**src/rtl/noc_pkg.sv**
```systemverilog
// Shared constants and flit field helpers for the XY switch port scheduler.
package noc_pkg;

    localparam int N_PORTS = 3;

    // Input port indices
    localparam int P_L  = 0;
    localparam int P_B  = 1;
    localparam int P_PE = 2;

    // Output port indices
    localparam int O_R  = 0;
    localparam int O_T  = 1;
    localparam int O_PE = 2;

    function automatic int flit_width(input int xs, input int ys, input int dw);
        return 2 * xs + 2 * ys + dw;
    endfunction

    function automatic int dest_y_lsb();
        return 0;
    endfunction

    function automatic int dest_x_lsb(input int ys);
        return ys;
    endfunction

endpackage

```
**src/rtl/rr_arb3.sv**
```systemverilog
// 3-way round-robin arbiter: search starts at ptr, ptr moves past the winner.
module rr_arb3
    import noc_pkg::*;
(
    input  logic       clk,
    input  logic       rst,
    input  logic       en,
    input  logic [2:0] req,
    output logic [2:0] gnt
);

    logic [1:0] ptr;
    logic [1:0] ptr_nxt;
    logic [5:0] req_dbl;
    logic [2:0] req_rot;
    logic [2:0] pick_rot;
    logic [5:0] pick_dbl;

    // Rotate so that the pointer position is bit 0, take the lowest set bit, rotate back.
    always_comb begin
        req_dbl  = {req, req} >> ptr;
        req_rot  = req_dbl[2:0];
        pick_rot = req_rot & (~req_rot + 3'd1);
        pick_dbl = {3'b000, pick_rot} << ptr;
        gnt      = '0;
        if (en) begin
            gnt = pick_dbl[2:0] | pick_dbl[5:3];
        end
    end

    always_comb begin
        ptr_nxt = ptr;
        unique case (1'b1)
            gnt[P_L]:  ptr_nxt = 2'(P_B);
            gnt[P_B]:  ptr_nxt = 2'(P_PE);
            gnt[P_PE]: ptr_nxt = 2'(P_L);
            default:   ptr_nxt = ptr;
        endcase
    end

    always_ff @(posedge clk) begin
        if (rst) begin
            ptr <= 2'(P_L);
        end else if (|gnt) begin
            ptr <= ptr_nxt;
        end
    end

endmodule

```
**src/rtl/noc_xy_port_arbiter.sv**
```systemverilog
// Output-port scheduler for a bufferless XY switch: route decode, per-output
// round-robin grant, holding output registers and forwarded-flit counters.
module noc_xy_port_arbiter
    import noc_pkg::*;
#(
    parameter int x_coord     = 0,
    parameter int y_coord     = 0,
    parameter int x_size      = 2,
    parameter int y_size      = 2,
    parameter int data_width  = 8,
    parameter int total_width = flit_width(x_size, y_size, data_width),
    parameter int cnt_width   = 16
) (
    input  logic                   clk,
    input  logic                   rst,
    input  logic                   i_valid_l,
    input  logic                   i_valid_b,
    input  logic                   i_valid_pe,
    input  logic [total_width-1:0] i_data_l,
    input  logic [total_width-1:0] i_data_b,
    input  logic [total_width-1:0] i_data_pe,
    output logic                   o_ready_l,
    output logic                   o_ready_b,
    output logic                   o_ready_pe,
    output logic                   o_valid_r,
    output logic                   o_valid_t,
    output logic                   o_valid_pe,
    output logic [total_width-1:0] o_data_r,
    output logic [total_width-1:0] o_data_t,
    output logic [total_width-1:0] o_data_pe,
    input  logic                   i_ready_r,
    input  logic                   i_ready_t,
    input  logic                   i_ready_pe,
    output logic [cnt_width-1:0]   o_cnt_r,
    output logic [cnt_width-1:0]   o_cnt_t,
    output logic [cnt_width-1:0]   o_cnt_pe
);

    localparam logic [x_size-1:0] X_HERE = x_size'(x_coord);
    localparam logic [y_size-1:0] Y_HERE = y_size'(y_coord);

    logic [N_PORTS-1:0]   in_valid;
    logic [total_width-1:0] in_data [N_PORTS];
    logic [N_PORTS-1:0]   out_rdy;
    logic [N_PORTS-1:0]   route_oh [N_PORTS];
    logic [N_PORTS-1:0]   req      [N_PORTS];
    logic [N_PORTS-1:0]   gnt      [N_PORTS];
    logic [N_PORTS-1:0]   out_free;
    logic [N_PORTS-1:0]   arb_en;
    logic [total_width-1:0] win_data [N_PORTS];

    logic [N_PORTS-1:0]   valid_q;
    logic [total_width-1:0] data_q [N_PORTS];
    logic [cnt_width-1:0] cnt_q  [N_PORTS];

    assign in_valid     = {i_valid_pe, i_valid_b, i_valid_l};
    assign in_data[P_L] = i_data_l;
    assign in_data[P_B] = i_data_b;
    assign in_data[P_PE] = i_data_pe;
    assign out_rdy      = {i_ready_pe, i_ready_t, i_ready_r};

    // XY routing: correct X first, then Y, otherwise the flit is for the local PE
    always_comb begin
        for (int i = 0; i < N_PORTS; i++) begin
            route_oh[i] = '0;
            if (in_data[i][dest_x_lsb(y_size) +: x_size] != X_HERE) begin
                route_oh[i][O_R] = 1'b1;
            end else if (in_data[i][dest_y_lsb() +: y_size] != Y_HERE) begin
                route_oh[i][O_T] = 1'b1;
            end else begin
                route_oh[i][O_PE] = 1'b1;
            end
        end
    end

    always_comb begin
        for (int o = 0; o < N_PORTS; o++) begin
            out_free[o] = ~valid_q[o] | out_rdy[o];
            arb_en[o]   = ~rst & out_free[o];
            for (int i = 0; i < N_PORTS; i++) begin
                req[o][i] = in_valid[i] & route_oh[i][o];
            end
        end
    end

    for (genvar o = 0; o < N_PORTS; o++) begin : g_arb
        rr_arb3 u_arb (
            .clk (clk),
            .rst (rst),
            .en  (arb_en[o]),
            .req (req[o]),
            .gnt (gnt[o])
        );
    end

    always_comb begin
        for (int o = 0; o < N_PORTS; o++) begin
            win_data[o] = '0;
            for (int i = 0; i < N_PORTS; i++) begin
                if (gnt[o][i]) begin
                    win_data[o] = in_data[i];
                end
            end
        end
    end

    assign o_ready_l  = gnt[O_R][P_L]  | gnt[O_T][P_L]  | gnt[O_PE][P_L];
    assign o_ready_b  = gnt[O_R][P_B]  | gnt[O_T][P_B]  | gnt[O_PE][P_B];
    assign o_ready_pe = gnt[O_R][P_PE] | gnt[O_T][P_PE] | gnt[O_PE][P_PE];

    always_ff @(posedge clk) begin
        if (rst) begin
            for (int o = 0; o < N_PORTS; o++) begin
                valid_q[o] <= 1'b0;
                data_q[o]  <= '0;
                cnt_q[o]   <= '0;
            end
        end else begin
            for (int o = 0; o < N_PORTS; o++) begin
                // A free output either takes the new winner or goes empty
                if (out_free[o]) begin
                    valid_q[o] <= |gnt[o];
                    if (|gnt[o]) begin
                        data_q[o] <= win_data[o];
                    end
                end
                if (valid_q[o] & out_rdy[o]) begin
                    cnt_q[o] <= cnt_q[o] + cnt_width'(1);
                end
            end
        end
    end

    assign o_valid_r  = valid_q[O_R];
    assign o_valid_t  = valid_q[O_T];
    assign o_valid_pe = valid_q[O_PE];
    assign o_data_r   = data_q[O_R];
    assign o_data_t   = data_q[O_T];
    assign o_data_pe  = data_q[O_PE];
    assign o_cnt_r    = cnt_q[O_R];
    assign o_cnt_t    = cnt_q[O_T];
    assign o_cnt_pe   = cnt_q[O_PE];

endmodule

```
**config.mk**
```make
export PLATFORM = ihp-sg13g2
export DESIGN_NAME = noc_xy_port_arbiter
export DESIGN_NICKNAME = d
export VERILOG_FILES = /design/src/rtl/noc_pkg.sv /design/src/rtl/rr_arb3.sv /design/src/rtl/noc_xy_port_arbiter.sv
export SDC_FILE = /design/constraint.sdc
export NUM_CORES = 1
export LEC_CHECK = 0
export ABC_AREA = 0
export CAP_MARGIN = 20
export CORE_AREA = 18 18 195 198
export CTS_BUF_LIST = sg13g2_buf_4 sg13g2_buf_8 sg13g2_buf_16
export DETAILED_ROUTE_END_ITERATION = 8
export DIE_AREA = 0 0 213 216
export DONT_BUFFER_PORTS = 1
export GPL_ROUTABILITY_DRIVEN = 0
export SETUP_SLACK_MARGIN = 0.5
export SYNTH_ARGS = -nofsm -noshare
export SYNTH_HDL_FRONTEND = slang
export SYNTH_SLANG_ARGS = --single-unit
```
**constraint.sdc**
```tcl
create_clock -name clk -period 1.8 [get_ports clk]
set_input_delay 0.18 -clock clk [delete_from_list [all_inputs] [get_ports clk]]
set_output_delay 0.18 -clock clk [all_outputs]
set_load 0.05 [all_outputs]
```
==> results.toml, run 1 <==
[outcome]
status = "finished, violations left"
violations = "fanout limit"

[clocking]
h-tree-depth = 4
numCtsBuffers = 17
clk_pin_slew_ns = 0.03
clock-sinks = 99
cts_tree = "done"
cts_buffer_depth = 2
ctsRootBufferMaster = "buf_8"
clk_latency_ns = 0.30

[global_routing]
antenna_found_initial = 0
grt_pass1_wl_um = 33300
grt_usage_pct = 6.58
grt_start_max_net_pins = 51
first_global_vias = 4272
gr-total-overflow = 0

[power]
peakVddDrop_uv = 3400
powerDensity_nw_per_um2 = 467
power_mw = 5.62
leakage_nw = 1270

[yosys]
synthTopCellsByArea = "dfrbpq_1 (52%), nor2_1 (4.8%), xor2_1 (4.5%)"
synth_most_common_cell = "dfrbpq_1"
synthesis.area_um2 = 9290
ys_seq_area_share_pct = 52.2
synth_seq_cells = 99
ys.flop_type = "dfrbpq_1"
netlist_instances = 553
yosys.area.top_type = "dfrbpq_1"
synthTopCellsByCount = "dfrbpq_1 (99), nor2_1 (62), and2_1 (36), inv_1 (36), nand2_1 (35)"
synth.avg_cell_area_um2 = 16.8
yosys_warnings = 1
synth_top_area_share_pct = 52.2
synth_cell_types = 34

[layout]
n_fill_cell = 1968
layout-drive-gt1-share_pct = 13.5
fin_cells = 773
layout.nets = 816
area_delta_synth_final_pct = 29.5
fin_util_pct = 38.3
fin_area_um2 = 12000
seq_area_um2 = 4890
antenna_cells = 0
multi_input_area_um2 = 4050

[setup_path]
worst-path-buf-inv = 2
critPathMaxStageDelay_ns = 0.27
required_ns = 1.62
crit_path_top_delay_cell = "or3_2"
path_delay_family = "simple AND/OR/NAND/NOR gates"
path_cells = "nand2b_2 > nor4_2 > nor3_2 > buf_8 > buf_16 > or3_2"
critical_path.max_fanout = 8
timing.critical_path.from_type = "register"
endpoint_kind = "output pin"
cp_data_arrival_time_ns = 1.33
r2r_slack_ns = 0.40
critical_path_class = "reg -> out"

[floorplan]
dieHeight_um = 216
initial_utilization_pct = 29.6
nWellTaps = 0
coreArea_um2 = 31400
ios = 158
die_w_um = 213
std_cell_rows = 47
die-area_um2 = 46000

[sta]
tns_ns = 0
setup_violations = 0
rsz0062_at_grt = "true"
relSlewSlack_pct = 87.3
fmax_mhz = 663
finalCritPeriodShare_pct = 83.8
tightest_slew_ns = 0.319
finalHoldViolations = 0
drv_fanout = 1
finClkSkew_ns = 0.00479
fin_crit_ns = 1.51
slew_violations = 0

[detailed_routing]
ant_nets = 0
wl_per_cell_um = 30.2
drt-total-wl_um = 23400
drt_iter0_drc = 201
firstDrtPassIters = 4
viasPerCell = 5.66
drcViolationCount = 0
vias = 4372

[place]
dpl-instance-area_um2 = 10100
placed_cells = 660
place.port_buffers = 0
dp_hpwl_um = 16800

[min_path]
min_path_type = "in -> reg"

[run]
max_cap_viol_count = 0
[layout make-up]
class | instances | area share [%]
multi-input cells | 381 | 33.6
clock buffers | 17 | 6.23
flip-flops and latches | 99 | 40.7
clock inverters | 15 | 0.679
repair buffers | 120 | 10.8
inverters | 36 | 1.63
tie cells | 105 | 6.33
[per-layer routing]
metal	vias up	wire length [um]	global-route usage, %
Metal5	-	0	0
Metal4	0	580	0
Metal3	92	10800	11.2
Metal2	1952	12000	15.5
Metal1	2328	-	-
[state kept, by name, indices dropped and copies added, names as in the netlist]
register / count
cnt_q: 48
data_q: 42
g_arb.u_arb.ptr: 6
valid_q: 3
[timing repair]
action                                  in CTS  in global routing
resized for setup                           46                 26
hold buffers                                16                  4
endpoints found under the hold margin       60                  4
endpoints found under the setup margin      57                 67
pin swaps                                   17                 21
setup buffers                               25                 27
[placed cells by master (no fill, tap or decap), types with 15 or more instances in the layout]
cell            n
a22oi_1        33
o21ai_1        32
nand2_1        32
tiehi          99
xnor2_1        15
buf_1          70
dfrbpq_1       75
inv_1          51
buf_16         17
nand3_1        22
buf_2          15
nor2_1         60
dlygate4sd3_1  20
xor2_1         29
dfrbpq_2       24
and2_1         34
a221oi_1       28
[final timing paths]
path                          from               endpoint  cells past startpoint
max          g_arb[1].u_arb.ptr[0]              o_ready_l                      6
min                  i_data_pe[12]          data_q[0][12]                      2
max reg2reg             valid_q[2]          data_q[0][36]                      9
min reg2reg  g_arb[0].u_arb.ptr[1]  g_arb[0].u_arb.ptr[1]                      1
[power by group]
part | switching, mW | total (mW) | internal (mW)
Sequential | 0.174 | 3.27 | 3.09
Combinational | 0.174 | 0.291 | 0.117
Clock | 0.706 | 2.06 | 1.36
Total | 1.05 | 5.62 | 4.56
[per-stage QoR]
stage / hold WS (ns) / setup WS, ns
floorplan: 0.306 / 0.497
global placement: 0.266 / 0.184
detailed placement: 0.267 / 0.193
CTS: 0.000191 / 0.224
global route: 0.0000525 / 0.191
finish: 0.0193 / 0.292
[worst reg2reg max path, stage delays in order (launching register included)]
cell and delay, ns:
dfrbpq_2 0.18, nand2b_2 0.06, nand4_1 0.17, nor4_2 0.20, buf_2 0.16, buf_1 0.17
buf_1 0.14, and2_1 0.10, a221oi_1 0.04, o21ai_1 0.06
[cells by family after synthesis]
kind of cell	synth area share [%]
simple gates	21.9
compound gates	13.3
flops	52.2
xor+xnor	6.87
other cells	0.156
buf+inv	5.53
Power figures use the tool's default switching activity.
==> inputs of run 2 (changes only) <==
Clock period 1.8 ns to 1.2 ns, I/O delays scaled along.
==> run 2 against run 1 <==
Effect of this change:
- the run ends with hold timing, fanout limit, setup timing unresolved
- critical path type unchanged
- via count is 18% higher
- critical path depth stayed put
- sequential cell count stayed put
- critical endpoint is now o_ready_pe
- highest routed layer unchanged
- largest power group unchanged
==> results.toml, run 2 (same netlist as run 1, synthesis figures left out) <==
[layout]
final_cell_mix = "tiehi (99), dfrbpq_2 (98), buf_1 (98), buf_8 (79), dlygate4sd3_1 (56)"
fin_util_pct = 48.5
largest_reg_flops = 48
fin_cells = 924
regMostFlops = "cnt_q"
reg.largest.list = "cnt_q x48, data_q x42, g_arb.u_arb.ptr x6"
area_delta_synth_final_pct = 63.9
layout-drive-gt1-share_pct = 32.4
layout.nets = 965
fin_area_um2 = 15200
final_common_cell = "tiehi"

[clocking]
cts_buffer_depth = 2
numCtsBuffers = 17
clk_latency_ns = 0.31
clk_pin_slew_ns = 0.03
clock-sinks = 99
cts_tree = "done"
ctsRootBufferMaster = "buf_8"
h-tree-depth = 4

[place]
dpl-instance-area_um2 = 11000
placed_cells = 739
dp_hpwl_um = 18800
place.port_buffers = 0
pre_cts_slack_ns = -0.0736

[setup_path]
required_ns = 1.08
crit_path_top_delay_cell = "or3_2"
endpoint_kind = "output pin"
critical_path.max_fanout = 3
path_cells = "nand2b_2 > and4_1 > a221oi_1 > buf_2 > buf_8 > or3_2"
path_delay_family = "simple AND/OR/NAND/NOR gates"
timing.critical_path.from_type = "register"
cp_data_arrival_time_ns = 1.31
worst-path-buf-inv = 2
critPathMaxStageDelay_ns = 0.25
critical_path_class = "reg -> out"

[power]
powerDensity_nw_per_um2 = 572
peakVddDrop_uv = 19000
leakage_nw = 1160

[detailed_routing]
drt_iter0_drc = 353
wl_per_cell_um = 30.0
drt-total-wl_um = 27700
firstDrtPassIters = 4
vias = 5144
drcViolationCount = 0
viasPerCell = 5.57
ant_nets = 0

[floorplan]
coreArea_um2 = 31400
dieHeight_um = 216
die_w_um = 213
die-area_um2 = 46000
nWellTaps = 0
std_cell_rows = 47
ios = 158
initial_utilization_pct = 29.6

[sta]
rsz0062_at_grt = "true"
worst_slack_ns = -0.226
drv_fanout = 1
fmax_mhz = 701
finalCritPeriodShare_pct = 119
setup_violations = 48
fin_crit_ns = 1.43
finClkSkew_ns = 0.0107
holdWs_ns = -0.125
finalHoldViolations = 51
slew_violations = 0
relSlewSlack_pct = 89.5
tightest_slew_ns = 0.263

[outcome]
violations = "hold timing, fanout limit, setup timing"
status = "finished, violations left"

[global_routing]
first_global_vias = 5064
grt_pass1_wl_um = 39300
grt_start_max_net_pins = 63
grt_usage_pct = 7.72
gr-total-overflow = 0
antenna_found_initial = 1

[min_path]
min_path_type = "in -> reg"

[run]
max_cap_viol_count = 0
==> run 2: cell count changes in the layout (fill, tap and decap cells not counted), moves of 12 or more <==
cell           previous run  this run
buf_8                    10        79
dfrbpq_2                 24        98
nand2_2                   3        15
nand2_1                  32        20
buf_1                    70        98
dlygate4sd3_1            20        56
dfrbpq_1                 75         1
==> run 2: where the power goes <==
part | switching (mW) | internal, mW
logic | 0.334 | 0.352
registers | 0.244 | 4.67
clock network | 1.06 | 2.04
total | 1.64 | 7.06
==> run 2: final timing paths <==
| kind | start | end | slack [ns] | depth (start not counted) |
|---|---|---|---|---|
| worst max register to register | valid_q[2] | valid_q[2] | -0.17 | 17 |
| worst min-delay path | rst | cnt_q[0][11] | -0.12 | 1 |
| worst min register to register | data_q[0][25] | data_q[0][25] | 0.33 | 2 |
| worst max-delay path | g_arb[1].u_arb.ptr[1] | o_ready_pe | -0.23 | 6 |
==> run 2: per-layer routing <==
| metal | global-route usage, % | part of all wire, % | wire, um |
|---|---|---|---|
| Metal4 | 0.414 | 4.1 | 1130 |
| Metal5 | 0 | 0 | 0 |
| Metal2 | 19.9 | 55 | 15300 |
| Metal3 | 11.4 | 41 | 11300 |
==> run 2: timing repair <==
action,in CTS,in global routing
resized for setup,266,71
setup buffers,65,30
setup endpoints to repair,195,194
hold buffers,48,8
endpoints found under the hold margin,93,58
pin swaps,45,47
==> run 2: final cells by class <==
| type | count | area [um^2] |
|---|---|---|
| flip-flops and latches | 99 | 5030 |
| clock inverters | 15 | 81.6 |
| diodes | 2 | 10.9 |
| clock buffers | 17 | 749 |
| tie cells | 105 | 762 |
| fillers | 1745 | 16200 |
| inverters | 36 | 200 |
| multi-input cells | 381 | 4200 |
| repair buffers | 269 | 4200 |
==> run 2: stage by stage <==
step	hold WS, ns	setup TNS (ns)	power [mW]
2_1_floorplan	0.243	-1.05	5.20
3_3_place_gp	0.209	-0.173	5.30
3_5_place_dp	0.215	-0.916	5.30
4_1_cts	-0.122	-3.08	8.69
5_1_grt	-0.147	-8.78	8.98
6_report	-0.125	-3.54	8.70
==> inputs of run 3 (changes only) <==
Settings changed: CORE_AREA 18 18 195 198 to 18 18 172 175, DIE_AREA 0 0 213 216 to 0 0 190 193, TNS_END_PERCENT from default to 20.
==> run 3 against run 2 <==
Effect of this change:
- largest power group unchanged
- setup slack got worse by 0.072 ns
- sequential power barely moved
- highest routed layer unchanged
- sequential share of layout area rose by 2.2 points
- the flow still finishes with violations (hold timing, fanout limit, setup timing)
- global-route usage rose by 1.4 points
- sequential cell count did not move
- largest cell class unchanged
==> results.toml, run 3 (same netlist as run 1, synthesis figures left out) <==
[outcome]
status = "finished, violations left"
violations = "hold timing, fanout limit, setup timing"

[global_routing]
grt_pass1_wl_um = 37400
grt_start_max_net_pins = 63
grt_usage_pct = 9.11
first_global_vias = 5133
gr-total-overflow = 0
antenna_found_initial = 0

[power]
powerDensity_nw_per_um2 = 605
power_mw = 8.61
peakVddDrop_uv = 3060
leakage_nw = 734

[clocking]
cts_tree = "done"
cts_buffer_depth = 2
clk_latency_ns = 0.31
h-tree-depth = 4
ctsRootBufferMaster = "buf_8"
numCtsBuffers = 17
clk_pin_slew_ns = 0.03
clock-sinks = 99

[detailed_routing]
drcViolationCount = 0
drt-total-wl_um = 25000
viasPerCell = 5.86
drt_iter0_drc = 302
wl_per_cell_um = 28.9
firstDrtPassIters = 4
ant_nets = 0
vias = 5080

[sta]
tightest_slew_ns = 0.327
holdWs_ns = -0.135
slew_violations = 0
finalHoldViolations = 52
fin_crit_ns = 1.50
relSlewSlack_pct = 87.0
finalCritPeriodShare_pct = 125
setup_violations = 39
rsz0062_at_grt = "true"
tns_ns = -6.55
drv_fanout = 1
worst_slack_ns = -0.297
finClkSkew_ns = 0.0171
fmax_mhz = 668

[setup_path]
worstReg2RegEnd = "data_q[0][28]"
critical_path_class = "reg -> out"
required_ns = 1.08
cp_data_arrival_time_ns = 1.38
endpoint_kind = "output pin"
r2r_slack_ns = -0.25
critical_path.max_fanout = 8
rr_startpoint = "g_arb[1].u_arb.ptr[1]"
cp_common_cell = "nor4_2"
worst-path-buf-inv = 3
r2r_cells = 10
critPathLaunch = "g_arb[2].u_arb.ptr[0]"
timing.critical_path.from_type = "register"
critPathMaxStageDelay_ns = 0.28
path_cells = "buf_1 > nand2b_1 > nor4_2 > nor4_2 > buf_2 > buf_8 > or3_2"
crit_path_top_delay_cell = "or3_2"
path_delay_family = "simple AND/OR/NAND/NOR gates"

[place]
placed_cells = 739
place.port_buffers = 0
pre_cts_slack_ns = -0.121
dp_hpwl_um = 17200

[run]
max_cap_viol_count = 0

[layout]
area_delta_synth_final_pct = 53.1
reg.largest.list = "cnt_q x48, data_q x42, g_arb.u_arb.ptr x6"
antenna_cells = 0
fin_cells = 867
final_cell_mix = "tiehi (99), dfrbpq_2 (91), buf_8 (63), buf_1 (62), nor2_1 (55)"
largest_reg_flops = 48
layout-drive-gt1-share_pct = 30.8
layout.nets = 910
regMostFlops = "cnt_q"
final_common_cell = "tiehi"

[min_path]
holdCritStartpoint = "rst"
holdPathStages = 1
min_path_type = "in -> reg"
whs_endpoint = "cnt_q[0][16]"

[floorplan]
std_cell_rows = 41
die_w_um = 190
nWellTaps = 0
coreArea_um2 = 23800
ios = 158
dieHeight_um = 193
initial_utilization_pct = 39.0
die-area_um2 = 36700
## run 3: cell count changes in the layout (fill, tap and decap cells not counted), sizes merged
cell / delta
buf: -48
antennanp: -2
dlygate4sd3: -7
## run 3: metal layers
| layer | routed length (um) | share of wire, % | vias up | global-route usage [%] |
|---|---|---|---|---|
| Metal1 | - | - | 2530 | - |
| Metal4 | 1230 | 4.9 | 0 | 0.398 |
| Metal3 | 10800 | 43 | 215 | 14.0 |
| Metal2 | 13000 | 52 | 2335 | 23.2 |
| Metal5 | 0 | 0 | - | 0 |
## run 3: power breakdown
part / total (mW) / internal, mW / switching, mW
combinational: 0.608 / 0.294 / 0.313
sequential: 4.91 / 4.67 / 0.241
clock: 3.09 / 2.04 / 1.05
total: 8.61 / 7.00 / 1.61
## run 3: cell type report
cell class                 count  area, um^2
multi-input combinational    381        4160
inverter                      36         200
timing repair buffer         214        3260
clock buffer                  17         749
clock inverter                15        81.6
fill                        1171        9570
sequential                    99        5020
tie                          105         762
## run 3: repair_timing
item                       4_1_cts  5_1_grt
hold endpoints to repair        93       52
hold buffers                    48        1
pin swaps                      101       84
setup endpoints to repair      191      192
setup buffers                   31       16
resized for setup              242       53
## run 3: how the worst max path moves through the flow
| stage | to | slack (ns) | cells after the start |
|---|---|---|---|
| 2_1_floorplan | cnt_q[0][31] | -0.1 | 7 |
| 4_1_cts | o_ready_l | -0.28 | 6 |
| 3_3_place_gp | data_q[0][29] | -0.06 | 7 |
| 5_1_grt | o_ready_pe | -0.37 | 7 |
| 3_5_place_dp | data_q[0][26] | -0.12 | 8 |
| 6_report | o_ready_l | -0.30 | 7 |
## run 3: worst reg2reg max path: cells and delay by family (launching register included)
| kind | cells | stage delay, ns |
|---|---|---|
| and+or+nand+nor | 4 | 0.57 |
| buffers and inverters | 4 | 0.35 |
| AOI/OAI and AO/OA | 2 | 0.22 |
| DFF | 1 | 0.19 |
## run 3: through the flow
step / hold slack [ns] / util, % / area [um^2]
floorplan: 0.248 / - / 10100
finish: -0.135 / 59.8 / 14200
global placement: 0.208 / 45.6 / 10900
CTS: -0.124 / 58.3 / 13900
detailed placement: 0.207 / 45.6 / 10900
global route: -0.167 / 59.8 / 14200
